===== src/rtl/cache_controller.sv =====
// Sequencing FSM for a direct-mapped, 4-word-block cache and its backing memory.
// Accepts one read request at a time, looks up the tag, runs a block read and a
// fill on a miss, then returns a one-cycle response.
// It also keeps saturating access and hit counters.
module cache_controller #(
    parameter int ADDR_W  = 15,
    parameter int TAG_W   = 3,
    parameter int INDEX_W = 10,
    parameter int COUNT_W = 13
) (
    input  logic               clk,
    input  logic               rst,
    input  logic               req_valid,
    input  logic [ADDR_W-1:0]  req_adr,
    output logic               req_ready,
    output logic               resp_valid,
    output logic               resp_hit,
    output logic [INDEX_W-1:0] cache_indx,
    output logic [TAG_W-1:0]   cache_tag_in,
    input  logic               cache_valid,
    input  logic [TAG_W-1:0]   cache_tag,
    output logic               cache_write,
    output logic [ADDR_W-1:0]  mem_adr,
    output logic               mem_read,
    input  logic               mem_ready,
    output logic [COUNT_W-1:0] access_count,
    output logic [COUNT_W-1:0] hit_count
);

    typedef enum logic [2:0] {
        IDLE,
        LOOKUP,
        MISS,
        FILL,
        RESP
    } state_t;

    localparam logic [COUNT_W-1:0] COUNT_MAX = {COUNT_W{1'b1}};

    state_t              state_q, state_d;
    logic [ADDR_W-1:0]   addr_q, addr_d;
    logic                resp_hit_q, resp_hit_d;
    logic [COUNT_W-1:0]  access_count_q, access_count_d;
    logic [COUNT_W-1:0]  hit_count_q, hit_count_d;
    logic                lookup_hit;

    // The cache answers combinationally for the index and tag of the captured address.
    assign lookup_hit = cache_valid && (cache_tag == addr_q[ADDR_W-1 -: TAG_W]);

    // Next-state, address capture, hit latch and saturating statistics.
    always_comb begin
        state_d        = state_q;
        addr_d         = addr_q;
        resp_hit_d     = resp_hit_q;
        access_count_d = access_count_q;
        hit_count_d    = hit_count_q;
        case (state_q)
            IDLE: begin
                if (req_valid) begin
                    addr_d  = req_adr;
                    state_d = LOOKUP;
                end
            end
            LOOKUP: begin
                resp_hit_d = lookup_hit;
                if (access_count_q != COUNT_MAX) begin
                    access_count_d = access_count_q + COUNT_W'(1);
                end
                if (lookup_hit && (hit_count_q != COUNT_MAX)) begin
                    hit_count_d = hit_count_q + COUNT_W'(1);
                end
                state_d = lookup_hit ? RESP : MISS;
            end
            MISS: begin
                if (mem_ready) begin
                    state_d = FILL;
                end
            end
            FILL: begin
                state_d = RESP;
            end
            RESP: begin
                state_d = IDLE;
            end
            default: begin
                state_d = IDLE;
            end
        endcase
    end

    // State and datapath registers; reset aborts any in-flight request at once.
    always_ff @(posedge clk or negedge rst) begin
        if (!rst) begin
            state_q        <= IDLE;
            addr_q         <= '0;
            resp_hit_q     <= 1'b0;
            access_count_q <= '0;
            hit_count_q    <= '0;
        end else begin
            state_q        <= state_d;
            addr_q         <= addr_d;
            resp_hit_q     <= resp_hit_d;
            access_count_q <= access_count_d;
            hit_count_q    <= hit_count_d;
        end
    end

    // All outputs come from the state and registers only.
    assign req_ready    = (state_q == IDLE);
    assign resp_valid   = (state_q == RESP);
    assign resp_hit     = (state_q == RESP) && resp_hit_q;
    assign cache_write  = (state_q == FILL);
    assign mem_read     = (state_q == MISS);
    assign mem_adr      = addr_q;
    assign cache_indx   = addr_q[INDEX_W+1:2];
    assign cache_tag_in = addr_q[ADDR_W-1 -: TAG_W];
    assign access_count = access_count_q;
    assign hit_count    = hit_count_q;

endmodule

===== config.mk =====
export PLATFORM = ihp-sg13g2
export DESIGN_NAME = cache_controller
export DESIGN_NICKNAME = d
export VERILOG_FILES = /design/src/rtl/cache_controller.sv
export SDC_FILE = /design/constraint.sdc
export NUM_CORES = 1
export LEC_CHECK = 0
export ABC_AREA = 1
export BUFFER_PORTS_ARGS = -buffer_cell sg13g2_buf_2
export CAP_MARGIN = 5
export CORE_MARGIN = 20
export CORE_UTILIZATION = 46
export CTS_CLUSTER_DIAMETER = 150
export DETAILED_ROUTE_END_ITERATION = 10
export PLACE_DENSITY = 0.77
export SKIP_CTS_REPAIR_TIMING = 1
export SLEW_MARGIN = 20
export SYNTH_ARGS = -nofsm -noshare
export SYNTH_HDL_FRONTEND = slang
export SYNTH_SLANG_ARGS = --single-unit
export TNS_END_PERCENT = 100

===== constraint.sdc =====
create_clock -name clk -period 1.3 [get_ports clk]
set_input_delay 0 -clock clk [delete_from_list [all_inputs] [get_ports clk]]
set_output_delay 0 -clock clk [all_outputs]
set_load 0.01 [all_outputs]

Word level (Yosys, flattened, before mapping):

Index checks and enable logic that the tools add are counted.

* input port bits: 23
* word-level logic and storage cells: 28
* output and inout bits: 59
* flip-flop bits (word level): 45

* mux-type cells: 4
* add/sub/neg operators: 2
* reduce and logical (&&, ||, !) cells: 8
* eq/ne operators: 9

Operators with widths (count)
* 13-bit by 1-bit adder with 13-bit output, second input constant: 2
* 13-bit != test, second input constant: 2
* 3-bit case mux with 4 select lines: 1
* 3-bit two-way mux: 3
* 2-bit AND reduction: 4
* 3-bit by 2-bit equality test with 1-bit output, second input constant: 2
* 3-bit by 1-bit equality test with 1-bit output, second input constant: 1
* 3-bit equality test: 1
* 3-bit equality test, second input constant: 1
* 1-bit logical AND: 3
* 3-bit zero test: 1
* 2-bit by 1-bit != test with 1-bit output, second input constant: 1
* 2-bit != test, second input constant: 1

Depth between registers and ports, before layout:

Gate-level depths: netlist (run 1).

* depth after elaboration: 4
* mapped depth: 10

Least setup slack after synthesis (run 1):

No wires, ideal clock.

* kind: register to register
* start point: reg hit_count_q[0] (netlist: hit_count[0])
* end point: reg hit_count_q[9] (netlist: hit_count[9])
* clock period less this slack: 1.348 ns
* path buffers: 1
* arrival: 1.228 ns
* setup slack: -0.048 ns
* data required time: 1.180 ns
* stages on the path, launching flop included: 9
* library setup time: 0.120 ns
* cells stage by stage: dfrbpq_1 > nand2_2 > nor3_2 > nand4_1 > nor3_2 > nand4_1 > buf_4 > nand3_1 > nand2_1

* longest elaborated chain between the ends: 3
* elaborated cells between the ends (all ways): 4

Ends and longest elaborated chain
* start: declaration: RTL line 44 `logic [COUNT_W-1:0] hit_count_q, hit_count_d;`
* start signal: assignment: RTL line 104 `hit_count_q <= hit_count_d;`
* parallel branches: the longest is 3 deep, another holds 13-bit by 1-bit adder with 13-bit output

Parallel ways; which one is timed is not known.
A chain may end at the register's enable or synchronous reset.

Worst setup path in the final report (run 1):

* start point: reg hit_count_q[1] (netlist: hit_count[1])
* end point: reg hit_count_q[4] (netlist: hit_count[4])

Same word-level chain as after synthesis.

==> summary.md, run 1 <==
| Metric | Value |
|---|---|
| Tap cells | 0 |
| Largest net degree at the start of global routing | 9 |
| Num ports | slightly above 80 |
| Clk slew on worst S/H paths | 0.05 ns |
| Final setup skew | just over 0.006 ns |
| Peak Freq | 0.784 GHz |
| Gr usage total | under 10% |
| Initial antenna violation count | 0 |
| First-pass GRT wire length | 12100 µm |
| Post-synthesis simple-gate area fraction | between 20% and 30% |
| CTS buffer count | 9 |
| Netlist Area Pre-Place | 4100 µm² |
| HPWL Detailed | between 6000 and 7000 µm |
| Relative slew margins | approximately nine tenths |
| Run status | finished clean |
| Synth area leader | dfrbpq_1 |
| Chip width | around 130 µm |
| Average instance area after synthesis | ~17 µm² |
| Arrival @ worst endpoint | 1.39 ns |
| Vias after detailed routing | 1975 |
| Dpl cells | ~340 |
| Residual DRC count | 0 |
| Slew Limit Fails | 0 |
| Number of global-route vias before repair | 1888 |
| CTS root buf | buf_4 |
| Critical path type | reg2reg |
| GP Congestion | 0.570 |
| H-tree depth | 3 |
| Sequential area share after synthesis | a little over half |
| Final Critical Period | about 1.3 ns |
| Buffers on Ports | 81 |
| Commonest non-fill, non-tap cell in the layout | buf_2 |
| Layout Nets | 412 |
| Tcrit/Tclk final | 98.1% |
| RSZ-0062 raised after global routing | yes |
| Layout Utilization | 66.4% |
| CTS tree | done |
| TritonRoute pass-1 iters | 4 |
| Synth unique cells | 24 |
| CTS Sinks | 45 |
| Die Span Y | 134 µm |
| Area growth syn-to-layout | 38.2% |
| Vias per cell | ~5 |
| Static leakage | ~0.22 µW |
| Largest family of logic cells by synthesized area | simple AND/OR/NAND/NOR gates |
| CP Data Required Time | approximately 1.4 ns |
| #FFs+latches synth | 45 |
| VDD IR max | 6.15 mV |
| CP Launch Type | flop |
| Pwr Density | approximately 830 nW/µm² |
| Core ar. | 8530 µm² |
| Ys Warns | 1 |
| Setup-failing EPs final | 0 |
| Post-synthesis compound-gate area fraction | 3.05% |
| Iteration-0 DRC Markers | roughly 130 |
| Syn nets | roughly 270 |
| Post-Route WL | about 8800 µm |
| Pins over their fanout limit | 0 |
| Worst skew pair latency | about 0.23 ns |
| N_diodes | 0 |
| Total grt overflow | 0 |
| FILL cells | 413 |
| XOR/XNOR share of the synthesized area | under 10% |
| Initial core utilization | roughly 48% |
| Post-Syn Instances | 248 |
| CP endpoint kind | flop |
| Core Rows | 24 |
| Share of cells above drive strength 1 | ~36% |
| Die footprint | around 18000 µm² |
| Top post-synthesis cells by area | dfrbpq_1, nand2_1, mux2_1, nand3_1, inv_1 |
| Post-synthesis mux area share | 6.63% |
| Max Cap Viol | 0 |
| Crit-path max FO | 8 |
| Hold WC Path Type | in2reg |
| Worst slew pin tran | roughly 0.22 ns |
| Most frequent cells in the layout | buf_2, buf_1, dfrbpq_1 |
| Post-route insts no fill | just under 400 |
| Clock Path Buffers | 2 |
| WL/cell | roughly 22 µm |
| Share of Yosys cell area claimed by the top area cell type | 53.7% |
| Fin. Hold Viols | 0 |
| Final ANT Viol Nets | 0 |
per-stage QoR:
step	hold slack, ns	cell area [µm²]	setup slack, ns	setup TNS [ns]	total power, µW
after floorplan	0.0970	4110	-0.00615	-0.0568	3380
after CTS	-0.0548	5120	0.0112	0	4600
after detailed placement	0.193	4960	0.0260	0	4020
final	0.0167	5670	0.0245	0	4710
after global routing	0.0157	5670	-0.0819	-1.12	4940
after global placement	0.192	4960	0.0545	0	3970
layer usage:
| metal | wire, µm | global-route usage [%] | vias to the layer above |
|---|---|---|---|
| Metal2 | 5230 | 16.6 | 835 |
| Metal4 | 200 | 0 | 0 |
| Metal3 | 3340 | 9.00 | 32 |
| Metal5 | 0 | 0 | - |
| Metal1 | - | - | 1108 |
power by group:
group	internal, µW	switching (µW)
combinational	783	724
sequential	2420	197
clock	287	302
total	3490	1220
flip-flops by register name (all words and copies together) (netlist names):
| signal | count |
|---|---|
| mem_adr | 15 |
| access_count | 13 |
| hit_count | 13 |
| state_q | 3 |
| resp_hit_q | 1 |
cell families after synthesis:
family                 Yosys count
AO/OA/AOI/OAI                   13
XOR/XNOR                        13
buffers and inverters           43
flip-flops                      45
multiplexers                    15
AND/OR/NAND/NOR                119
final timing paths:
check	start	to	slack, ns	cells after the start
worst max-delay path	hit_count[1]	hit_count[4]	0.02	9
worst min-delay path	req_valid	state_q[0]	0.02	4
worst max register to register	hit_count[1]	hit_count[4]	0.02	9
worst min register to register	hit_count[3]	hit_count[3]	0.30	2
max in group asynchronous	rst	access_count[1]	0.49	4
min in group asynchronous	rst	hit_count[2]	0.36	2
synthesized netlist by cell type (all sizes together):
master  instances
nand2          56
dfrbpq         45
inv            25
nand3          22
buf            18
mux2           15
nor2           12
nor3            9
nor2b           7
xor2            7
nand4           6
o21ai           6
xnor2           6
a21oi           5
and2            3
a21o            2
nand2b          2
and3            1
nor4            1
final cells by class:
class | instances | area [µm²] | area share (%)
clock inverters | 3 | 16.3 | 0.288
multi-input cells | 160 | 1710 | 30.1
inverters | 25 | 136 | 2.40
repair buffers | 148 | 1440 | 25.4
clock buffers | 12 | 152 | 2.69
flip-flops and latches | 45 | 2220 | 39.1
critical path: stages (launching register included):
cell	delay (ns)
dfrbpq_2	0.20
nand2_2	0.06
nor3_2	0.10
nand4_1	0.15
nor3_2	0.14
nand4_1	0.22
nand2_2	0.11
buf_8	0.10
nand2_2	0.05
nand2_2	0.03
Note: power is estimated with default switching activity, not from simulation.
==> inputs of run 2 (changes only) <==
CORE_UTILIZATION = 28   (was 46)
PLACE_DENSITY = default   (was 0.77)
==> run 2 against run 1 <==
  * Die area rose by 43%
  * Highest routed layer unchanged
  * Critical path depth rose by 1
  * Sequential share of layout area rose by 0.69 points
  * Clock power rose by 4.1%
  * Utilization fell by 27 points
  * First-iteration DRC count fell by 31%
  * Register-to-register slack improved by 0.04 ns
  * Non-clock buffer count fell by 10
  * Hold slack improved by 0.066 ns
  * Cell count fell by 2.3%
  * Sequential power barely moved
  * Flip-flop and latch count did not move
==> summary.md, run 2 (synthesis results as in run 1) <==
| Metric | Value |
|---|---|
| Slew Limit Fails | 0 |
| Setup-failing EPs final | 0 |
| CP Data Required Time | 1.42 ns |
| Place WS | around 0.014 ns |
| Static leakage | 0.561 µW |
| Final setup skew | 0.00644 ns |
| Crit-path max FO | 8 |
| Largest net degree at the start of global routing | 9 |
| Multi-input gate area | 1690 µm² |
| TritonRoute pass-1 iters | 6 |
| Tap cells | 0 |
| Final ANT Viol Nets | 0 |
| Initial antenna violation count | 0 |
| Pins over their fanout limit | 0 |
| First-pass GRT wire length | between 10000 and 15000 µm |
| Critical path type | reg2reg |
| Number of cells on the worst reg-to-reg path | 10 |
| CTS buffer count | 9 |
| Die Span Y | 161 µm |
| WL/cell | between 20 and 25 µm |
| Relative slew margins | 90.3% |
| Arrival @ worst endpoint | 1.36 ns |
| Post-Route WL | 9170 µm |
| VDD IR max | ~6 mV |
| Worst skew pair latency | roughly 0.23 ns |
| Worst Slack Setup Final | between 0.05 and 0.06 ns |
| Clk slew on worst S/H paths | 0.05 ns |
| CTS Sinks | 45 |
| CP max stage delay | ~0.21 ns |
| Reg area | approximately 2200 µm² |
| Total grt overflow | 0 |
| CP Launch Type | flop |
| Run status | finished clean |
| Tcrit/Tclk final | 95.4% |
| Slowest CP cell | dfrbpq_2 |
| N_diodes | 0 |
| Die footprint | between 20000 and 30000 µm² |
| CP dominant cell by count | nand2_2 |
| Chip width | roughly 160 µm |
| Setup_tns | 0 ns |
| HPWL Detailed | 6900 µm |
| Vias per cell | approximately 5.2 |
| GP Congestion | between 0.5 and 0.6 |
| CP startpoint | access_count[1] |
| Delay-heaviest family, CP | simple AND/OR/NAND/NOR gates |
| Gr usage total | around 4.6% |
| Pwr Density | 847 nW/µm² |
| Fin. Hold Viols | 0 |
| CP Buf/Inv Count | 2 |
| Max Cap Viol | 0 |
| Num ports | 82 |
| WHS Path Cells | 3 |
| Largest register FFs | 15 |
| Buffers on Ports | 81 |
| Residual DRC count | 0 |
| Core ar. | approximately 14000 µm² |
| FILL cells | around 910 |
| CTS root buf | buf_4 |
| Worst slew pin tran | 0.243 ns |
| Share of cells above drive strength 1 | 34.4% |
| Core Rows | 31 |
| Peak Freq | approximately 0.81 GHz |
| Clock Path Buffers | 2 |
| R2R Path Start | access_count[1] |
| Final Critical Period | roughly 1.2 ns |
| Most frequent cells in the layout | buf_2, dfrbpq_1, buf_1 |
| Iteration-0 DRC Markers | between 90 and 100 |
| CP endpoint kind | flop |
| Vias after detailed routing | roughly 2000 |
| H-tree depth | 3 |
| Critical path depth | 10 |
| Hold slack | 0.0824 ns |
| Number of global-route vias before repair | 1988 |
| CP Cell Sequence | nand2_2, nor3_2, nand4_1, nor3_2, nand4_1, buf_2, nand2_2, buf_8, nand2_2, nand2_1 |
| RSZ-0062 raised after global routing | yes |
| Area growth syn-to-layout | 35.7% |
| Min-delay src | req_valid |
| Commonest non-fill, non-tap cell in the layout | buf_2 |
| Initial core utilization | about 29% |
| CTS tree | done |
| Layout Nets | around 400 |
| Hold WC Path Type | in2reg |
==> run 2: cell types whose count changed in the layout (fill, tap and decap cells not counted), sizes merged <==
cell / before / now
buf: 143 / 134
==> run 2: worst paths after layout <==
kind | endpoint | slack [ns]
max | access_count[2] | 0.06
min | mem_adr[6] | 0.08
max reg2reg | access_count[2] | 0.06
min reg2reg | access_count[3] | 0.31
max in group asynchronous | hit_count[7] | 0.97
min in group asynchronous | mem_adr[4] | 0.17
==> run 2: cell type report <==
type,instances,share of cell area [%]
Clock buffer,13,2.87
Clock inverter,3,0.293
Timing Repair Buffer,138,24.2
Inverter,25,2.44
Sequential cell,45,39.8
Multi-Input combinational cell,160,30.3
==> run 2: tightest hold or removal path: stages <==
cell,delay [ns]
buf_2,0.06
nand2_1,0.08
mux2_1,0.14
==> run 2: where the power goes <==
part | internal (µW) | total (µW) | switching (µW)
Combinational | 776 | 1480 | 704
Clock | 296 | 613 | 317
Sequential | 2420 | 2620 | 204
Total | 3490 | 4710 | 1230
==> run 2: metal layers <==
| layer | wire length, µm | share of wire, % | track usage [%] | vias to the layer above |
|---|---|---|---|---|
| Metal3 | 4400 | 48 | 7.96 | 31 |
| Metal4 | 202 | 2.2 | 0 | 0 |
| Metal1 | - | - | - | 1095 |
| Metal2 | 4570 | 50 | 10.7 | 870 |
| Metal5 | 0 | 0 | 0 | - |
==> run 2: through the flow <==
step | power (µW) | utilization (%) | cell area (µm²) | instances
after floorplan | 3380 | - | 4110 | 248
after detailed placement | 4010 | 35.0 | 4940 | 339
after global placement | 3980 | 35.0 | 4940 | 339
final | 4710 | 39.4 | 5570 | 384
after CTS | 4630 | 36.2 | 5110 | 355
after global routing | 4960 | 39.4 | 5570 | 384
==> inputs of run 3 (changes only) <==
ABC_AREA = default   (was 1)
==> run 3 against run 2 <==
  * Sequential share of layout area increased by 4.7 points
  * Clock power decreased by 8.2%
  * Hold slack got worse by 0.051 ns
  * Worst setup slack improved by 0.042 ns
  * Clock skew decreased by 0.0016 ns
  * Largest power group unchanged
==> summary.md, run 3 <==
| Metric | Value |
|---|---|
| TritonRoute pass-1 iters | 4 |
| Tcrit/Tclk final | between 90% and 100% |
| Hold WC Path Type | in2reg |
| Core Rows | 30 |
| #FFs+latches synth | 45 |
| Gr usage total | between 4 and 5% |
| Synth cell count leaders | dfrbpq_1, mux2_1, buf_1, nand2_1, nand3_1 |
| Final ANT Viol Nets | 0 |
| Slew Limit Fails | 0 |
| Fin. Hold Viols | 0 |
| Total grt overflow | 0 |
| Critical path type | reg2reg |
| GP Congestion | between 0.5 and 0.6 |
| Worst slew pin tran | 0.331 ns |
| Relative slew margins | between 80% and 90% |
| Layout Utilization | between 30% and 40% |
| Final setup skew | roughly 0.005 ns |
| Number of global-route vias before repair | ~1700 |
| Ys Warns | 1 |
| Post-Syn Instances | between 150 and 200 |
| Share of Yosys cell area claimed by the top area cell type | 57.4% |
| Crit-path max FO | 4 |
| Initial core utilization | between 20% and 30% |
| Die footprint | between 20000 and 25000 µm² |
| CTS root buf | buf_4 |
| Share of cells above drive strength 1 | between 30 and 40% |
| CTS tree | done |
| Place WS | roughly 0.083 ns |
| Largest register FFs | 15 |
| Setup_tns | 0 ns |
| Run status | finished clean |
| Num ports | a little over 80 |
| Residual DRC count | 0 |
| Buffers on Ports | about 80 |
| CP Data Required Time | about 1.4 ns |
| Reg area | between 2000 and 2500 µm² |
| First-pass GRT wire length | between 10000 and 15000 µm |
| Layout Nets | ~320 |
| Die Span Y | ~160 µm |
| Clk slew on worst S/H paths | approximately 0.04 ns |
| CP Launch Type | flop |
| Pwr Density | roughly 910 nW/µm² |
| Clock Path Buffers | 2 |
| Netlist Area Pre-Place | about 3800 µm² |
| CTS Sinks | 45 |
| WL/cell | around 28 µm |
| HPWL Detailed | 6610 µm |
| FILL cells | 824 |
| Synth area leader | dfrbpq_1 |
| Largest net degree at the start of global routing | 9 |
| Max Cap Viol | 0 |
| Multi-input gate area | 1450 µm² |
| RSZ-0062 raised after global routing | no |
| H-tree depth | 3 |
| Top-count cell post-synth | dfrbpq_1 |
| Worst Slack Setup Final | between 0.1 and 0.15 ns |
| Pins over their fanout limit | 0 |
| Iteration-0 DRC Markers | 80 |
| VDD IR max | ~9.4 mV |
| Sequential area share after synthesis | between 50 and 60% |
| Syn nets | 217 |
| Final Critical Period | around 1.2 ns |
| Top post-synthesis cells by area | dfrbpq_1, mux2_1, xnor2_1, nand3_1, nand4_1 |
| Average instance area after synthesis | between 15 and 20 µm² |
| Core ar. | between 10000 and 15000 µm² |
| Setup-failing EPs final | 0 |
| Post-Route WL | 8310 µm |
| Tap cells | 0 |
| Static leakage | 0.548 µW |
| Main flop type after synthesis | dfrbpq_1 |
| Worst skew pair latency | roughly 0.23 ns |
| Synth unique cells | 28 |
| Area growth syn-to-layout | 28.8% |
| Peak Freq | between 0.8 and 0.9 GHz |
| Initial antenna violation count | 0 |
| Vias per cell | 5.57 |
| Vias after detailed routing | 1653 |
| Most frequent cells in the layout | buf_2, dfrbpq_1, mux2_1 |
| Chip width | around 160 µm |
| Arrival @ worst endpoint | between 1 and 1.5 ns |
| R2R setup slack | 0.10 ns |
| CP endpoint kind | flop |
| CTS buffer count | 9 |
| Commonest non-fill, non-tap cell in the layout | buf_2 |
| N_diodes | 0 |
-- run 3: cell types whose count changed after synthesis, moves of 4 or more --
cell,before,now
nand3_1,22,14
nor2_1,11,3
inv_1,25,10
nor2b_1,7,3
nand4_1,6,10
nor4_1,1,8
mux2_1,15,22
xnor2_1,6,13
nor3_2,5,0
nand2_1,52,14
-- run 3: final timing paths --
check                             start             to  depth (start not counted)
max                         mem_adr[12]  hit_count[11]                          4
min                           mem_ready     state_q[0]                          3
max reg2reg                 mem_adr[12]  hit_count[11]                          4
min reg2reg                hit_count[2]   hit_count[2]                          1
max in group asynchronous           rst     mem_adr[6]                          4
min in group asynchronous           rst     state_q[0]                          2
-- run 3: per-stage QoR --
stage | hold slack (ns) | instances | total power, µW | instance area [µm²]
after floorplan | 0.0970 | 194 | 3370 | 3840
after global placement | 0.191 | 269 | 3950 | 4540
after detailed placement | 0.193 | 269 | 3970 | 4540
after CTS | -0.0639 | 281 | 4530 | 4690
after global routing | 0.0193 | 297 | 4740 | 4950
final | 0.0310 | 297 | 4500 | 4950
-- run 3: where the power goes --
| group | switching, µW | internal [µW] | total, µW |
|---|---|---|---|
| Sequential | 243 | 2440 | 2680 |
| Combinational | 583 | 674 | 1260 |
| Clock | 301 | 261 | 563 |
| Total | 1130 | 3370 | 4500 |
-- run 3: metal layers --
layer	up-vias	global-route usage (%)	wire (µm)	share of wire, %
Metal3	10	7.72	3850	46
Metal1	910	-	-	-
Metal5	-	0	0	0
Metal2	733	11.1	4430	53
Metal4	0	0	31	0.37
-- run 3: worst max-delay path, stage by stage, from the launching register on --
cell      delay [ns]
dfrbpq_1        0.22
xnor2_1         0.12
nand4_1         0.25
nor4_1          0.28
mux2_1          0.21
-- run 3: cell families (layout without fill, tap and decap cells) --
logic type	Yosys count	count (layout)	share of synthesized area (%)
DFF	45	45	57.4
and+or+nand+nor	73	73	18.4
muxes	22	22	10.4
buffers and inverters	27	130	4.91
xor gates and xnor gates	17	17	6.42
AOI/OAI and AO/OA	10	10	2.50
-- run 3: layout make-up --
type | count | share of cell area, %
clock buffer | 9 | 2.64
sequential | 45 | 44.6
inverter | 10 | 1.10
multi-input combinational | 122 | 29.3
clock inverter | 3 | 0.330
timing repair buffer | 108 | 22.1
